Note: the PDK is modified. The flow below ran on ASAP7 with modified .lib files, in which the cells' delays, pin capacitances and power were randomly rescaled. The results are therefore not those of the original ASAP7. The other PDK files (.lef, .gds, wire RC) are unchanged.

## config.mk

```make
export PLATFORM = asap7
export DESIGN_NAME = perceptron_trainer
export DESIGN_NICKNAME = d
export VERILOG_FILES = /design/src/rtl/perceptron_trainer.sv
export SDC_FILE = /design/constraint.sdc
export NUM_CORES = 1
export LEC_CHECK = 0
export ABC_AREA = 1
export BUFFER_PORTS_ARGS = -buffer_cell BUFx2_ASAP7_75t_R
export CAP_MARGIN = 25
export CORE_UTILIZATION = 40
export CORNER = TC
export CTS_CLUSTER_SIZE = 16
export DETAILED_ROUTE_END_ITERATION = 8
export HOLD_SLACK_MARGIN = 2.0
export PLACE_DENSITY = 0.61
export SYNTH_ARGS = -nofsm -noshare
export SYNTH_HDL_FRONTEND = slang
export SYNTH_SLANG_ARGS = --single-unit
export TC_NLDM_LIB_FILES = /design/modified/asap7sc7p5t_AO_RVT_TT_nldm_211120.lib /design/modified/asap7sc7p5t_INVBUF_RVT_TT_nldm_220122.lib /design/modified/asap7sc7p5t_OA_RVT_TT_nldm_211120.lib /design/modified/asap7sc7p5t_SIMPLE_RVT_TT_nldm_211120.lib /design/modified/asap7sc7p5t_SEQ_RVT_TT_nldm_220123.lib
```

## constraint.sdc

```tcl
# times in ps, capacitances in fF
create_clock -name clk_i -period 1475 [get_ports clk_i]
set_clock_uncertainty 10 [all_clocks]
set_input_delay 73.75 -clock clk_i [delete_from_list [all_inputs] [get_ports clk_i]]
set_output_delay 73.75 -clock clk_i [all_outputs]
set_load 2 [all_outputs]
```

## src/rtl/perceptron_trainer.sv

```systemverilog
// perceptron_trainer: online perceptron training over a programmable 2-input
// truth table, producing sign-magnitude Q15.16 weights for the neuron stage.
// Optional build macro: TRAINER_KEEP_WEIGHTS_EN (start keeps current weights
// instead of reloading the INIT values; reset still loads INIT).
//
// state       | meaning
// ------------+-----------------------------------------------------------
// S_IDLE      | waiting for start_i; results of the last run are held
// S_EVAL      | compute sum/firing decision for the current sample
// S_UPDATE    | apply e*LEARN_RATE to active weights, advance sample
// S_EPOCH_END | count the epoch, decide between another epoch and DONE
// S_DONE      | one-cycle completion pulse
module perceptron_trainer #(
  parameter int               Q_M        = 15,
  parameter int               Q_N        = 16,
  parameter logic [Q_M+Q_N:0] W1_INIT    = '0,
  parameter logic [Q_M+Q_N:0] W2_INIT    = '0,
  parameter logic [Q_M+Q_N:0] WB_INIT    = '0,
  parameter logic [Q_M+Q_N:0] LEARN_RATE = 32'h0000_199A,
  parameter logic [3:0]       TARGETS    = 4'b1110,
  parameter int               MAX_EPOCHS = 64
) (
  input  logic                            clk_i,
  input  logic                            rst_ni,
  input  logic                            start_i,
  output logic                            busy_o,
  output logic                            done_o,
  output logic                            converged_o,
  output logic [$clog2(MAX_EPOCHS+1)-1:0] epoch_o,
  output logic                            weights_valid_o,
  output logic [Q_M+Q_N:0]                w1_o,
  output logic [Q_M+Q_N:0]                w2_o,
  output logic [Q_M+Q_N:0]                wb_o
);

  localparam int W  = 1 + Q_M + Q_N;
  // Two guard bits: the three-term sum never overflows WX-bit two's complement.
  localparam int WX = W + 2;
  localparam int EW = $clog2(MAX_EPOCHS + 1);
  localparam logic [WX-1:0] MAG_MAX = {3'b000, {(W-1){1'b1}}};

  typedef enum logic [2:0] {
    S_IDLE,
    S_EVAL,
    S_UPDATE,
    S_EPOCH_END,
    S_DONE
  } state_t;

  state_t          state_q, state_d;
  logic [1:0]      sample_q;
  logic            y_q;
  logic [2:0]      err_q;
  logic [EW-1:0]   epoch_q;
  logic            conv_q;
  logic            valid_q;
  logic [W-1:0]    w1_q, w2_q, wb_q;

  logic            x1, x2, target;
  logic            err_pos, err_neg;
  logic            last_epoch;
  logic            fire;
  logic [WX-1:0]   sum;

  function automatic logic [WX-1:0] to_tc(input logic [W-1:0] v);
    logic [WX-1:0] m;
    m = {3'b000, v[W-2:0]};
    return v[W-1] ? (~m + WX'(1)) : m;
  endfunction

  // Back to sign-magnitude with magnitude clamp; a zero result is always +0.
  function automatic logic [W-1:0] to_sm(input logic [WX-1:0] v);
    logic [WX-1:0] m;
    m = v[WX-1] ? (~v + WX'(1)) : v;
    if (m > MAG_MAX) m = MAG_MAX;
    return {v[WX-1] && (m != '0), m[W-2:0]};
  endfunction

  function automatic logic [W-1:0] step(input logic [W-1:0] w, input logic dec);
    logic [WX-1:0] lr;
    lr = to_tc(LEARN_RATE);
    return to_sm(dec ? (to_tc(w) - lr) : (to_tc(w) + lr));
  endfunction

  assign x1      = sample_q[1];
  assign x2      = sample_q[0];
  assign target  = TARGETS[sample_q];
  assign err_pos = target & ~y_q;
  assign err_neg = ~target & y_q;
  assign last_epoch = (err_q == 3'd0) || (epoch_q == EW'(MAX_EPOCHS - 1));

  // Weighted sum of the current sample with the bias input fixed at 1.
  always_comb begin
    sum  = to_tc(wb_q) + (x1 ? to_tc(w1_q) : '0) + (x2 ? to_tc(w2_q) : '0);
    fire = ~sum[WX-1] && (sum != '0);
  end

  // State register.
  always_ff @(posedge clk_i or negedge rst_ni) begin
    if (!rst_ni) state_q <= S_IDLE;
    else         state_q <= state_d;
  end

  // Next-state decode and status outputs.
  always_comb begin
    state_d = state_q;
    busy_o  = (state_q != S_IDLE);
    done_o  = (state_q == S_DONE);
    case (state_q)
      S_IDLE:      if (start_i) state_d = S_EVAL;
      S_EVAL:      state_d = S_UPDATE;
      S_UPDATE:    state_d = (sample_q == 2'd3) ? S_EPOCH_END : S_EVAL;
      S_EPOCH_END: state_d = last_epoch ? S_DONE : S_EVAL;
      S_DONE:      state_d = S_IDLE;
      default:     state_d = S_IDLE;
    endcase
  end

  // Datapath: sample/epoch bookkeeping, result flags and weight updates.
  always_ff @(posedge clk_i or negedge rst_ni) begin
    if (!rst_ni) begin
      sample_q <= 2'd0;
      y_q      <= 1'b0;
      err_q    <= 3'd0;
      epoch_q  <= '0;
      conv_q   <= 1'b0;
      valid_q  <= 1'b0;
      w1_q     <= W1_INIT;
      w2_q     <= W2_INIT;
      wb_q     <= WB_INIT;
    end else begin
      case (state_q)
        S_IDLE: begin
          if (start_i) begin
            sample_q <= 2'd0;
            err_q    <= 3'd0;
            epoch_q  <= '0;
            conv_q   <= 1'b0;
            valid_q  <= 1'b0;
`ifdef TRAINER_KEEP_WEIGHTS_EN
`else
            w1_q     <= W1_INIT;
            w2_q     <= W2_INIT;
            wb_q     <= WB_INIT;
`endif
          end
        end
        S_EVAL: y_q <= fire;
        S_UPDATE: begin
          sample_q <= sample_q + 2'd1;
          if (err_pos || err_neg) begin
            err_q <= err_q + 3'd1;
            wb_q  <= step(wb_q, err_neg);
            if (x1) w1_q <= step(w1_q, err_neg);
            if (x2) w2_q <= step(w2_q, err_neg);
          end
        end
        S_EPOCH_END: begin
          epoch_q <= epoch_q + EW'(1);
          err_q   <= 3'd0;
          if (last_epoch) conv_q <= (err_q == 3'd0);
        end
        S_DONE:  valid_q <= 1'b1;
        default: ;
      endcase
    end
  end

  assign converged_o     = conv_q;
  assign epoch_o         = epoch_q;
  assign weights_valid_o = valid_q;
  assign w1_o            = w1_q;
  assign w2_o            = w2_q;
  assign wb_o            = wb_q;

endmodule
```

## asap7_excerpts/config.mk

```make
# Some lines of asap7/config.mk
# A value set with ?= is a default, which the design's own settings replace.
export DONT_USE_CELLS          = *x1p*_ASAP7* *xp*_ASAP7*
export DONT_USE_CELLS          += SDF* ICG*
export MIN_ROUTING_LAYER       ?= M2
export MIN_CLK_ROUTING_LAYER   ?= M4
export MAX_ROUTING_LAYER       ?= M7
```

## asap7_excerpts/tech.lef

```lef
# Some lines of asap7/lef/asap7_tech_1x_201209.lef
LAYER M1
  TYPE ROUTING ;
  DIRECTION VERTICAL ;
  PITCH 0.036 ;
  WIDTH 0.018 ;
END M1
LAYER M2
  TYPE ROUTING ;
  DIRECTION HORIZONTAL ;
  WIDTH 0.018 ;
  PITCH 0.045 0.036 ;
END M2
LAYER M3
  TYPE ROUTING ;
  DIRECTION VERTICAL ;
  PITCH 0.036 ;
  WIDTH 0.018 ;
END M3
LAYER M4
  TYPE ROUTING ;
  DIRECTION HORIZONTAL ;
  PITCH 0.048 ;
  WIDTH 0.024 ;
END M4
LAYER M5
  TYPE ROUTING ;
  DIRECTION VERTICAL ;
  PITCH 0.048 ;
  WIDTH 0.024 ;
END M5
LAYER M6
  TYPE ROUTING ;
  DIRECTION HORIZONTAL ;
  PITCH 0.064 ;
  WIDTH 0.032 ;
END M6
LAYER M7
  TYPE ROUTING ;
  DIRECTION VERTICAL ;
  PITCH 0.064 ;
  WIDTH 0.032 ;
  TYPE ROUTING ;
  DIRECTION VERTICAL ;
END M7
# Some lines of asap7/lef/asap7sc7p5t_28_R_1x_220121a.lef
SITE asap7sc7p5t
  CLASS CORE ;
  SIZE 0.054 BY 0.270 ;
END asap7sc7p5t
```

## asap7_excerpts/setRC.tcl

```tcl
# Some lines of asap7/setRC.tcl
# kohm/um and fF/um, for estimates until the routed wires are extracted.
set_layer_rc -layer M2 -resistance 4.62311E-02 -capacitance 1.84542E-01
set_layer_rc -layer M3 -resistance 3.63251E-02 -capacitance 1.53955E-01
set_layer_rc -layer M4 -resistance 2.03083E-02 -capacitance 1.89434E-01
set_layer_rc -layer M5 -resistance 1.93005E-02 -capacitance 1.71593E-01
set_layer_rc -layer M6 -resistance 1.18619E-02 -capacitance 1.76146E-01
set_layer_rc -layer M7 -resistance 1.25311E-02 -capacitance 1.47030E-01
set_wire_rc -signal -resistance 3.23151E-02 -capacitance 1.73323E-01
set_wire_rc -clock -resistance 5.13971E-02 -capacitance 1.44549E-01
```

## asap7_excerpts/modified/cells.lib

```liberty
/* modified .lib (not the original values) */
/* An excerpt, not the whole library; the values are the modified ones that the flow read. It holds,
   for a selection of cell families, the type with the most instances after synthesis of run 1. Some
   cells of the worst setup path after synthesis of run 1 are included. Some of that path's arcs
   have their delay table, with only the index points near the path's slews and loads. Of an arc's
   conditions, only those that set its delay on the path are kept. The other tables are samples, cut
   to their first index points. All files have the units and conditions of the first. Other cells,
   attributes and tables are omitted. */
/* /design/modified/asap7sc7p5t_AO_RVT_TT_nldm_211120.lib (modified) */
library (asap7sc7p5t_AO_RVT_TT_nldm_211120) {
  delay_model : table_lookup;
  capacitive_load_unit (1,ff);
  leakage_power_unit : "1pW";
  time_unit : "1ps";
  voltage_unit : "1V";
  nom_voltage : 0.7;
  lu_table_template (delay_template_7x7_x1) {
    variable_1 : input_net_transition;
    variable_2 : total_output_net_capacitance;
  }
  cell (AO21x1_ASAP7_75t_R) {
    area : 0.08748;
    leakage_power () {
      value : 93.4264;
    }
    pin (Y) {
      direction : output;
      function : "(A1 * A2) + (B)";
    }
    pin (A1) {
      direction : input;
      capacitance : 0.561585;
    }
    pin (A2) {
      direction : input;
      capacitance : 0.57572;
    }
    pin (B) {
      direction : input;
      capacitance : 0.576444;
    }
  }
  cell (AO221x1_ASAP7_75t_R) {
    area : 0.1458;
    pin (Y) {
      direction : output;
      function : "(A1 * A2) + (B1 * B2) + (C)";
      timing () {
        related_pin : "B2";
        timing_sense : positive_unate;
        timing_type : combinational;
        when : "(A1 * !A2 * B1 * !C)";
        cell_fall (delay_template_7x7_x1) {
          index_1 ("10, 20, 40");
          index_2 ("1.44, 2.88");
          values ( \
            "50.7471, 60.0921", \
            "55.2339, 64.5776", \
            "64.471, 73.8011" \
          );
        }
      }
    }
    pin (A1) {
      direction : input;
      capacitance : 0.476629;
    }
    pin (A2) {
      direction : input;
      capacitance : 0.441982;
    }
    pin (B1) {
      direction : input;
      capacitance : 0.523014;
    }
    pin (B2) {
      direction : input;
      capacitance : 0.489804;
    }
    pin (C) {
      direction : input;
      capacitance : 0.486475;
    }
  }
}
/* /design/modified/asap7sc7p5t_INVBUF_RVT_TT_nldm_220122.lib (modified) */
library (asap7sc7p5t_INVBUF_RVT_TT_nldm_211120) {
  lu_table_template (delay_template_7x7_x1) {
    variable_1 : input_net_transition;
    variable_2 : total_output_net_capacitance;
  }
  cell (BUFx2_ASAP7_75t_R) {
    area : 0.0729;
    leakage_power () {
      value : 128.24;
    }
    pin (Y) {
      direction : output;
      function : "A";
    }
    pin (A) {
      direction : input;
      capacitance : 0.45948;
    }
  }
  cell (BUFx3_ASAP7_75t_R) {
    area : 0.08748;
    pin (Y) {
      direction : output;
      function : "A";
      timing () {
        related_pin : "A";
        timing_sense : positive_unate;
        timing_type : combinational;
        cell_fall (delay_template_7x7_x1) {
          index_1 ("20, 40, 80, 160");
          index_2 ("5.76, 11.52");
          values ( \
            "37.2038, 45.8532", \
            "45.7758, 54.6833", \
            "57.7128, 66.9251", \
            "74.2117, 83.7798" \
          );
        }
      }
    }
    pin (A) {
      direction : input;
      capacitance : 0.541447;
    }
  }
  cell (INVx1_ASAP7_75t_R) {
    area : 0.04374;
    leakage_power () {
      value : 47.0661;
    }
    pin (Y) {
      direction : output;
      function : "!A";
      timing () {
        related_pin : "A";
        timing_sense : negative_unate;
        timing_type : combinational;
        cell_fall (delay_template_7x7_x1) {
          index_1 ("40, 80, 160");
          index_2 ("0.72, 1.44, 2.88");
          values ( \
            "26.8034, 36.0017, 49.6581", \
            "35.0622, 47.9102, 67.0571", \
            "45.4874, 63.1026, 89.6183" \
          );
        }
      }
    }
    pin (A) {
      direction : input;
      capacitance : 0.737714;
    }
  }
}
/* /design/modified/asap7sc7p5t_OA_RVT_TT_nldm_211120.lib (modified) */
library (asap7sc7p5t_OA_RVT_TT_nldm_211120) {
  lu_table_template (delay_template_7x7_x1) {
    variable_1 : input_net_transition;
    variable_2 : total_output_net_capacitance;
  }
  cell (OAI21x1_ASAP7_75t_R) {
    area : 0.11664;
    leakage_power () {
      value : 180.71;
    }
    pin (Y) {
      direction : output;
      function : "(!A1 * !A2) + (!B)";
      timing () {
        related_pin : "A2";
        timing_sense : negative_unate;
        timing_type : combinational;
        cell_fall (delay_template_7x7_x1) {
          index_1 ("40, 80");
          index_2 ("0.72, 1.44");
          values ( \
            "23.3431, 28.1136", \
            "29.7186, 36.1028" \
          );
        }
      }
    }
    pin (A1) {
      direction : input;
      capacitance : 1.435;
    }
    pin (A2) {
      direction : input;
      capacitance : 1.22872;
    }
    pin (B) {
      direction : input;
      capacitance : 1.61339;
    }
  }
}
/* /design/modified/asap7sc7p5t_SIMPLE_RVT_TT_nldm_211120.lib (modified) */
library (asap7sc7p5t_SIMPLE_RVT_TT_nldm_211120) {
  lu_table_template (delay_template_7x7_x1) {
    variable_1 : input_net_transition;
    variable_2 : total_output_net_capacitance;
  }
  power_lut_template (power_template_7x7_x1) {
    variable_1 : input_transition_time;
    variable_2 : total_output_net_capacitance;
  }
  cell (AND2x2_ASAP7_75t_R) {
    area : 0.08748;
    leakage_power () {
      value : 169.258;
    }
    pin (Y) {
      direction : output;
      function : "(A * B)";
      timing () {
        related_pin : "A";
        timing_sense : positive_unate;
        timing_type : combinational;
        cell_fall (delay_template_7x7_x1) {
          index_1 ("40, 80");
          index_2 ("1.44, 2.88, 5.76");
          values ( \
            "54.1817, 59.5923, 68.5981", \
            "70.9962, 76.8059, 86.2544" \
          );
        }
      }
    }
    pin (A) {
      direction : input;
      capacitance : 0.43016;
    }
    pin (B) {
      direction : input;
      capacitance : 0.468427;
    }
  }
  cell (FAx1_ASAP7_75t_R) {
    area : 0.20412;
    leakage_power () {
      value : 161.264;
    }
    pin (CON) {
      direction : output;
      function : "(!A * !B) + (!A * !CI) + (!B * !CI)";
      timing () {
        related_pin : "A";
        timing_sense : negative_unate;
        timing_type : combinational;
        when : "(!B * CI)";
        cell_fall (delay_template_7x7_x1) {
          index_1 ("10, 20, 40");
          index_2 ("0.72, 1.44, 2.88");
          values ( \
            "29.7729, 37.5323, 52.9105", \
            "34.4306, 42.184, 57.643", \
            "41.9492, 50.5996, 66.604" \
          );
        }
      }
    }
    pin (SN) {
      direction : output;
      function : "(A * B * !CI) + (A * !B * CI) + (!A * B * CI) + (!A * !B * !CI)";
    }
    pin (A) {
      direction : input;
      capacitance : 2.26543;
    }
    pin (B) {
      direction : input;
      capacitance : 2.47592;
    }
    pin (CI) {
      direction : input;
      capacitance : 1.85313;
    }
  }
  cell (NAND2x1_ASAP7_75t_R) {
    area : 0.08748;
    leakage_power () {
      value : 106.746;
    }
    pin (Y) {
      direction : output;
      function : "(!A) + (!B)";
      internal_power () {
        related_pin : "B";
        rise_power (power_template_7x7_x1) {
          index_1 ("5, 10");
          index_2 ("0.72, 1.44, 2.88");
          values ( \
            "0.190017, 0.197576, 0.203698", \
            "0.182542, 0.188464, 0.195314" \
          );
        }
      }
    }
    pin (A) {
      direction : input;
      capacitance : 0.881263;
    }
    pin (B) {
      direction : input;
      capacitance : 0.881395;
    }
  }
  cell (NAND3x1_ASAP7_75t_R) {
    area : 0.16038;
    pin (Y) {
      direction : output;
      function : "(!A) + (!B) + (!C)";
      timing () {
        related_pin : "C";
        timing_sense : negative_unate;
        timing_type : combinational;
        cell_rise (delay_template_7x7_x1) {
          index_1 ("10, 20, 40");
          index_2 ("0.72, 1.44, 2.88");
          values ( \
            "17.9039, 21.3712, 27.9984", \
            "22.0428, 25.3559, 32.0654", \
            "29.8183, 33.7212, 40.4916" \
          );
        }
      }
    }
    pin (A) {
      direction : input;
      capacitance : 1.15129;
    }
    pin (B) {
      direction : input;
      capacitance : 1.12169;
    }
    pin (C) {
      direction : input;
      capacitance : 1.07512;
    }
  }
  cell (NOR2x1_ASAP7_75t_R) {
    area : 0.08748;
    leakage_power () {
      value : 121.453;
    }
    pin (Y) {
      direction : output;
      function : "(!A * !B)";
      timing () {
        related_pin : "A";
        timing_sense : negative_unate;
        timing_type : combinational;
        cell_rise (delay_template_7x7_x1) {
          index_1 ("5, 10");
          index_2 ("0.72, 1.44");
          values ( \
            "13.7693, 17.9317", \
            "16, 20.1953" \
          );
        }
      }
    }
    pin (A) {
      direction : input;
      capacitance : 1.14155;
    }
    pin (B) {
      direction : input;
      capacitance : 1.15959;
    }
  }
  cell (OR2x2_ASAP7_75t_R) {
    area : 0.08748;
    leakage_power () {
      value : 228.283;
    }
    pin (Y) {
      direction : output;
      function : "(A) + (B)";
      timing () {
        related_pin : "A";
        timing_sense : positive_unate;
        timing_type : combinational;
        cell_rise (delay_template_7x7_x1) {
          index_1 ("5, 10, 20");
          index_2 ("1.44, 2.88, 5.76");
          values ( \
            "22.9888, 27.1807, 34.6794", \
            "25.1808, 29.3924, 36.8946", \
            "29.3648, 33.5221, 41.0211" \
          );
        }
      }
    }
    pin (A) {
      direction : input;
      capacitance : 0.643531;
    }
    pin (B) {
      direction : input;
      capacitance : 0.66137;
    }
  }
  cell (TIEHIx1_ASAP7_75t_R) {
    area : 0.04374;
    leakage_power () {
      value : 0.885601;
    }
    pin (H) {
      direction : output;
      function : "1";
    }
  }
  cell (XOR2x2_ASAP7_75t_R) {
    area : 0.16038;
    leakage_power () {
      value : 306.298;
    }
    pin (Y) {
      direction : output;
      function : "(A * !B) + (!A * B)";
      timing () {
        related_pin : "A";
        timing_sense : positive_unate;
        timing_type : combinational;
        when : "!B";
        cell_rise (delay_template_7x7_x1) {
          index_1 ("5, 10, 20");
          index_2 ("1.44, 2.88");
          values ( \
            "32.4762, 37.9841", \
            "34.1769, 39.681", \
            "37.3304, 42.8088" \
          );
        }
      }
      internal_power () {
        related_pin : "B";
        when : "!A";
        rise_power (power_template_7x7_x1) {
          index_1 ("5, 10, 20");
          index_2 ("1.44, 2.88, 5.76");
          values ( \
            "0.217865, 0.224678, 0.233388", \
            "0.214782, 0.221971, 0.230802", \
            "0.211715, 0.218117, 0.223245" \
          );
        }
      }
    }
    pin (A) {
      direction : input;
      capacitance : 0.837962;
    }
    pin (B) {
      direction : input;
      capacitance : 0.884548;
    }
  }
}
/* /design/modified/asap7sc7p5t_SEQ_RVT_TT_nldm_220123.lib (modified) */
library (asap7sc7p5t_SEQ_RVT_TT_nldm_220123) {
  lu_table_template (delay_template_7x7) {
    variable_1 : input_net_transition;
    variable_2 : total_output_net_capacitance;
  }
  power_lut_template (passive_power_template_7x1) {
    variable_1 : input_transition_time;
  }
  cell (DFFASRHQNx1_ASAP7_75t_R) {
    area : 0.37908;
    leakage_power () {
      value : 406.863;
    }
    pin (QN) {
      direction : output;
      function : "IQN";
      timing () {
        related_pin : "CLK";
        timing_sense : non_unate;
        timing_type : rising_edge;
        cell_rise (delay_template_7x7) {
          index_1 ("5, 10");
          index_2 ("1.44, 2.88, 5.76");
          values ( \
            "81.3205, 93.6023, 113.917", \
            "83.8017, 96.0918, 116.407" \
          );
        }
      }
    }
    pin (CLK) {
      direction : input;
      capacitance : 0.476786;
      internal_power () {
        when : "(!D * !RESETN * !SETN * !QN)";
        rise_power (passive_power_template_7x1) {
          index_1 ("5, 10");
          values ( \
            "0.229632, 0.227133" \
          );
        }
      }
    }
    pin (D) {
      direction : input;
      capacitance : 0.578529;
    }
    pin (RESETN) {
      direction : input;
      capacitance : 0.761984;
    }
    pin (SETN) {
      direction : input;
      capacitance : 1.11183;
    }
    ff (IQN,IQNN) {
      clear : "!SETN";
      clocked_on : "CLK";
      next_state : "!D";
      preset : "!RESETN";
    }
  }
}
```

# results with the modified .lib
=== Use of the excerpt's cells after synthesis of run 1 ===
{| class="wikitable"
|+ Cells by type
! cell type !! number !! area of all instances (µm²)
|-
| NAND2x1 || 1247 || 109.088
|-
| NAND3x1 || 438 || 70.246
|-
| INVx1 || 338 || 14.784
|-
| NOR2x1 || 234 || 20.470
|-
| XOR2x2 || 159 || 25.500
|-
| AO21x1 || 132 || 11.547
|-
| DFFASRHQNx1 || 114 || 43.215
|-
| AND2x2 || 75 || 6.561
|-
| OR2x2 || 54 || 4.724
|-
| BUFx2 || 51 || 3.718
|-
| OAI21x1 || 41 || 4.782
|-
| FAx1 || 34 || 6.940
|-
| BUFx3 || 28 || 2.449
|-
| AO221x1 || 7 || 1.021
|-
| TIEHIx1 || 1 || 0.044
|-
| types not in the excerpt (29) || 810 || 109.335
|-
| all cells || 3763 || 434.426
|}

=== Slew, load and delay along the worst setup path after synthesis of run 1 ===
No wires, ideal clock.

* Path type: register -> register
* Launch clock arrival: 0.0 ps

{| class="wikitable"
|+ Arc by arc
! cell type !! timing arc !! edges !! slew at the input (ps) !! fanout !! load (fF) !! arc delay (ps) !! arrival at the output (ps)
|-
| DFFASRHQNx1 || CLK->QN || rise->rise || 0.0 || 4 || 4.54 || 102.8 || 102.8
|-
| INVx2 || A->Y || rise->fall || 76.5 || 4 || 3.49 || 49.4 || 152.2
|-
| BUFx3 || A->Y || fall->fall || 56.2 || 10 || 10.73 || 58.4 || 210.6
|-
| BUFx3 || A->Y || fall->fall || 39.1 || 10 || 9.99 || 51.9 || 262.5
|-
| NAND3x1 || C->Y || fall->rise || 36.1 || 3 || 2.07 || 35.1 || 297.6
|-
| AO21x1 || A2->Y || rise->rise || 39.5 || 1 || 2.26 || 50.3 || 347.9
|-
| FAx1 || A->CON || rise->fall || 38.5 || 3 || 2.45 || 61.2 || 409.1
|-
| FAx1 || CON->SN || fall->rise || 88.2 || 2 || 1.54 || 71.1 || 480.2
|-
| NAND2x1 || B->Y || rise->fall || 106.5 || 3 || 2.91 || 36.9 || 517.1
|-
| AND2x2 || A->Y || fall->fall || 45.9 || 2 || 1.59 || 57.2 || 574.3
|-
| INVx1 || A->Y || fall->rise || 19.6 || 3 || 3.27 || 45.5 || 619.9
|-
| OAI21x1 || A2->Y || rise->fall || 65.2 || 1 || 0.58 || 26.2 || 646.1
|-
| AO21x1 || B->Y || fall->fall || 29.9 || 3 || 1.83 || 49.1 || 695.2
|-
| AO21x1 || A1->Y || fall->fall || 27.2 || 5 || 2.94 || 54.9 || 750.1
|-
| AO21x1 || A1->Y || fall->fall || 38.4 || 2 || 1.72 || 52.8 || 802.9
|-
| NAND2x1 || B->Y || fall->rise || 26.5 || 1 || 0.88 || 17.5 || 820.4
|-
| NAND2x1 || B->Y || rise->fall || 18.4 || 2 || 1.32 || 13.7 || 834.1
|-
| AO221x1 || B2->Y || fall->fall || 15.9 || 1 || 2.27 || 58.8 || 892.8
|-
| FAx1 || A->CON || fall->rise || 35.1 || 1 || 0.74 || 51.5 || 944.3
|-
| INVx1 || A->Y || rise->fall || 100.1 || 2 || 1.54 || 53.2 || 997.6
|-
| AND2x2 || B->Y || fall->fall || 62.1 || 1 || 1.02 || 59.0 || 1056.5
|-
| NAND3x1 || C->Y || fall->rise || 17.9 || 1 || 1.15 || 23.2 || 1079.7
|-
| NAND3x1 || A->Y || rise->fall || 26.8 || 1 || 0.88 || 13.6 || 1093.2
|-
| NAND2x1 || B->Y || fall->rise || 20.9 || 1 || 0.58 || 14.3 || 1107.6
|}

* Data arrival time: 1107.6 ps
* Required time: 1429.1 ps
* Setup slack: 321.6 ps

# results with the modified .lib
==> results of run 1 <==
-- registers in the layout (all words and copies together), names as in the netlist --
register / count
w1_o: 32
w2_o: 32
wb_o: 32
epoch_o: 7
err_q: 3
state_q: 3
sample_q: 2
converged_o: 1
weights_valid_o: 1
y_q: 1
-- through the flow --
stage	hold slack [ps]	instance area (sq um)
after global placement	70.3	445
after floorplan	33.3	439
after CTS	2.50	453
final	28.4	453
after detailed placement	72.2	445
after global routing	22.1	453
-- synth_stat cells (all sizes together) --
cell type / n
XOR2: 160
AO22: 3
INV: 399
AND4: 5
NOR3: 22
AOI21: 85
OA211: 1
NAND2: 1644
OA21: 10
NOR2: 262
NAND3: 445
OAI21: 41
OR2: 55
BUF: 131
AOI22: 1
AND3: 22
AOI221: 4
TIEHI: 1
MAJ: 1
OR4: 2
XNOR2: 59
OR3: 39
DFFASRHQN: 114
AND2: 75
FA: 34
AO21: 132
AO221: 7
AO32: 8
AOI211: 1
-- timing repair --
item,in CTS,in global routing
endpoints found under the setup margin,0,0
endpoints found under the hold margin,38,3
hold buffers,3,1
-- cell type report --
type	instances	area share
clock buffers	19	0.0127
tie cells	114	0.0110
inverters	399	0.0418
clock inverters	13	0.00325
well taps	303	0.0195
flip-flops and latches	114	0.0953
repair buffers	145	0.0268
multi-input cells	3118	0.790
-- routing by layer --
| metal | up-vias | wire [um] | part of all wire | track usage |
|---|---|---|---|---|
| M2 | 17000 | 4110 | 0.40 | 0.233 |
| M1 | 11800 | - | - | - |
| M7 | - | 0 | 0 | 0 |
| M3 | 1098 | 5310 | 0.52 | 0.218 |
| M4 | 114 | 635 | 0.062 | 0.0190 |
| M5 | 0 | 111 | 0.011 | 0.0125 |
| M6 | 0 | 0 | 0 | 0 |
-- worst min-delay path: cells and delay by family --
| kind | cells | cell delay [ps] |
|---|---|---|
| buffers and inverters | 5 | 127 |
-- logic make-up after synthesis --
logic type      count (synthesis)
xor+xnor                      219
flops                         114
buf+inv                       530
compound gates                293
simple gates                 2571
other cells                     1
fa+ha+maj                      35
-- final timing paths --
| path | startpoint | end | slack (ps) | depth (start not counted) |
|---|---|---|---|---|
| hold reg to reg | converged_o | converged_o | 109 | 2 |
| setup / recovery | w2_o[0] | y_q | 174 | 24 |
| setup reg to reg | w2_o[0] | y_q | 174 | 24 |
| hold / removal | rst_ni | w2_o[30] | 28 | 5 |
| max in group asynchronous | rst_ni | wb_o[21] | 1288 | 6 |
| min in group clk_i | start_i | weights_valid_o | 41 | 4 |
==> results.cfg, run 1 <==
[worst_setup_path]
cp_common_cell = NAND2x1
slowest_stage = FAx1
path_buf_inv = 1
critPathRequiredTime_ps = 1555
cp_top_family = simple AND/OR/NAND/NOR gates
cp.arrival_ps = 1381
crit_fanout = 6
cp-start-kind = register
worstSetupEndpointType = register
cp_slowest_stage_delay_ps = 161
worstSetupPathType = reg -> reg
cp_cell_sequence = NAND2x2 > NOR2x2 > NAND2x2 > NOR2x2 > NAND2x1 > OR2x2 > NAND2x1 > NAND2x2 > AND3x1 > FAx1 > XNOR2x2 > AND2x2 > AND2x2 > AND2x2 > AND3x1 > NAND2x1 > NAND2x1 > AO221x1 > FAx1 > INVx1 > AND2x2 > NAND3x1 > NAND3x1 > NAND2x1

[yosys]
synth_compound_area_frac = 0.0710
synthAdderAreaFrac = 0.0163
ys_warn_count = 1
syn_inst = 3763
synth_comb_area_leader = simple AND/OR/NAND/NOR gates
yosysTopAreaCellShare = 0.251
avgSynthCellArea_sq_um = 0.115
ys_types = 44
ys_ff_latch = 114
synthXorXnorAreaFrac = 0.0809
yosys-top-cells-area = NAND2x1 25%, NAND3x1 16%, NAND2x2 13%, DFFASRHQNx1 9.9%, XOR2x2 5.9%
netlist_area_sq_um = 434
synth_seq_area_share = 0.0995
synth_simple_gate_area_frac = 0.656
synth_top_area_cell = NAND2x1

[global_routing]
grt_max_degree = 77
grt_pass1_wl_um = 15200
grt_util_all_layers = 0.100
grt-ovfl-total = 0
first_global_vias = 27000

[min_path]
hold_path.class = in -> async

[routing]
postRouteAntennaNets = 0
vias_per_cell = 7.08
drt-wirelength-per-cell_um = 2.41
route.vias.total = 29900
drt-initial-drc-count = 425
drc = 0
wl_um = 10200
drt_pre_antenna_iters = 4

[clock_tree]
path_clk_slew_ps = 20
cts_sinks = 114
htreeDepth = 4
worst_skew_pair.late_latency_ps = 121
tritoncts = built
cts-buffers-inserted = 17
clk_path_buf_depth = 2
root_buffer = BUFx8
postCtsSetupRepairBufs = 0

[floorplan]
dieArea_sq_um = 1220
io_pins = 110
core_area_sq_um = 1070
row_count = 121
die_w_um = 35.0
die-height_um = 35.0
initial_core_util = 0.404

[place]
place.port_buffers = 109
dp.cells = 4188
dp_hpwl_um = 8660
preCtsSetupSlack_ps = 179
gpl.final_weighted_congestion = 0.586

[sta]
setup_viol = 0
worst_pin_slew_ps = 219
min_period_ps = 1301
final-max-slew-violation-count = 0
tns_ps = 0
relSlewSlack = 0.316
final-hold-violation-count = 0
worst_slack_ps = 174
rsz0062_at_grt = false
fin_crit_sh = 0.882
fmax_ghz = 0.769

[final_layout]
register_area_sq_um = 43.2
layout_commonest_cell = NAND2x1
layout-area-overhead-vs-synth_pct = 4.35
layout.cells.non_filler = 4225
final_nets = 3946
utilization = 0.422
nFillCells = 5807
multiInputGateArea_sq_um = 358
drive_gt1_frac = 0.264
mostFrequentLayoutCells = 1,247 x NAND2x1, 438 x NAND3x1, 397 x NAND2x2, 334 x INVx1, 234 x NOR2x1
n_antenna_cell = 0

[outcome]
status = complete, no violations

[job]
maxCapViolations = 0
Power of run 1 is left out: the tool's default activity adds up to more than one toggle a clock period on the data nets, which glitch-free logic cannot reach.
==> run 2: changes to the inputs <==
--- a/config.mk
+++ b/config.mk
@@ -14,6 +14,7 @@
 export DETAILED_ROUTE_END_ITERATION = 8
 export HOLD_SLACK_MARGIN = 2.0
 export PLACE_DENSITY = 0.61
+export REMOVE_ABC_BUFFERS = 1
 export SYNTH_ARGS = -nofsm -noshare
 export SYNTH_HDL_FRONTEND = slang
 export SYNTH_SLANG_ARGS = --single-unit
# results with the modified .lib
==> run 2 against run 1 <==
Maximum frequency about the same. Via count increased by 0.86%. Setup slack improved by 0.37 ps. Hold slack got worse by 6.2 ps. Sequential share of layout area about the same. Non-clock buffer count increased by 2. Critical path depth unchanged. Wire length increased by 4.7%. Count of clock-buffer cells in the layout increased by 3. Final cell count about the same. Global-route usage increased by 0.40 points. Sequential cell count unchanged.
==> results.cfg, run 2 (same netlist as run 1, synthesis figures left out) <==
[sta]
fin_crit_sh = 0.882
relSlewSlack = 0.237
final-hold-violation-count = 0
min_period_ps = 1300
worst_pin_slew_ps = 244
setup_viol = 0
whs_ps = 22.2
rsz0062_at_grt = false
final-max-slew-violation-count = 0
fmax_ghz = 0.769

[job]
maxCapViolations = 0

[worst_setup_path]
slowest_stage = FAx1
cp.arrival_ps = 1369
cp-start-kind = register
worstRegToRegCells = 24
critPathRequiredTime_ps = 1544
cp_common_cell = NAND2x1
cp_cell_sequence = NAND2x2 > NOR2x2 > NAND2x2 > NOR2x2 > NAND2x1 > OR2x2 > NAND2x1 > NAND2x2 > AND3x1 > FAx1 > XNOR2x2 > AND2x2 > AND2x2 > AND2x2 > AND3x1 > NAND2x1 > NAND2x1 > AO221x1 > FAx1 > INVx1 > AND2x2 > NAND3x1 > NAND3x1 > NAND2x1
crit_fanout = 6
worstSetupPathType = reg -> reg
cp_slowest_stage_delay_ps = 153
worstSetupEndpointType = register

[global_routing]
first_global_vias = 27400
grt_pass1_wl_um = 15800
grt-ovfl-total = 0
grt_max_degree = 65
grt_util_all_layers = 0.104

[clock_tree]
worst_skew_pair.late_latency_ps = 117
tritoncts = built
root_buffer = BUFx8
postCtsSetupRepairBufs = 0
cts_sinks = 114
ctsHoldBuffers = 3
clk_path_buf_depth = 2
htreeDepth = 4
cts_resized = 0
path_clk_slew_ps = 18
cts-buffers-inserted = 17

[floorplan]
initial_core_util = 0.404
io_pins = 110
die_w_um = 35.0
dieArea_sq_um = 1220
row_count = 121
core_area_sq_um = 1070
die-height_um = 35.0

[routing]
postRouteAntennaNets = 0
drc = 0
wl_um = 10600
drt-initial-drc-count = 424
vias_per_cell = 7.14
drt-wirelength-per-cell_um = 2.52
drt_pre_antenna_iters = 6
route.vias.total = 30200

[final_layout]
drive_gt1_frac = 0.264
mostFrequentLayoutCells = 1,247 x NAND2x1, 438 x NAND3x1, 397 x NAND2x2, 334 x INVx1, 234 x NOR2x1
layout_commonest_cell = NAND2x1
n_antenna_cell = 0
final_nets = 3948
layout-area-overhead-vs-synth_pct = 4.32

[place]
dp_hpwl_um = 9010
gpl.final_weighted_congestion = 0.597
place.port_buffers = 109

[min_path]
hold_path.class = in -> async

[outcome]
status = complete, no violations
run 2: cell count changes in the layout (fill, tap and decap cells not counted), sizes merged:
| cell | previous run | this run |
|---|---|---|
| BUF | 164 | 169 |
| CKINVDC | 1 | 0 |
| INV | 411 | 409 |
run 2: path summary, 6_finish.rpt:
kind / slack, ps / endpoint / from
setup reg to reg: 175 / y_q / w2_o[0]
min in group clk_i: 60 / weights_valid_o / start_i
hold reg to reg: 113 / converged_o / converged_o
setup / recovery: 175 / y_q / w2_o[0]
hold / removal: 22 / w2_o[20] / rst_ni
max in group asynchronous: 1348 / w1_o[22] / rst_ni
run 2: metal layers:
layer,wire (um),GRT usage,share of wire
M2,4330,0.249,0.41
M3,5460,0.222,0.51
M4,736,0.0200,0.069
M5,119,0.0125,0.011
M6,0,0,0
M7,0,0,0
run 2: metrics by stage:
stage / worst slack (ps) / cell area [sq um] / setup TNS, ps / instances / util
5_1_grt: 141 / 453 / 0 / 4227 / 0.422
3_3_place_gp: 192 / 446 / 0 / 4192 / 0.415
6_report: 175 / 453 / 0 / 4227 / 0.422
4_1_cts: 190 / 453 / 0 / 4227 / 0.422
3_5_place_dp: 188 / 446 / 0 / 4192 / 0.415
2_1_floorplan: -140 / 425 / -9686 / 3745 / -
run 2: area by class of cell:
type / count / area [sq um]
inverter: 399 / 19.0
multi-input combinational: 3118 / 358
tap: 303 / 8.84
clock buffer: 22 / 6.52
clock inverter: 10 / 0.744
fill: 5798 / 621
sequential: 114 / 43.2
timing repair buffer: 147 / 12.0
tie: 114 / 4.99
run 2: worst max-delay path: cells and delay by family, from the launching register on:
family	cells	cell delay, ps
buffers and inverters	1	59
XOR/XNOR	1	81
AND/OR/NAND/NOR	19	705
adder cells (fa/ha/maj)	2	207
flip-flops	1	134
AO/OA/AOI/OAI	1	62
Power of run 2 is left out for the same reason.
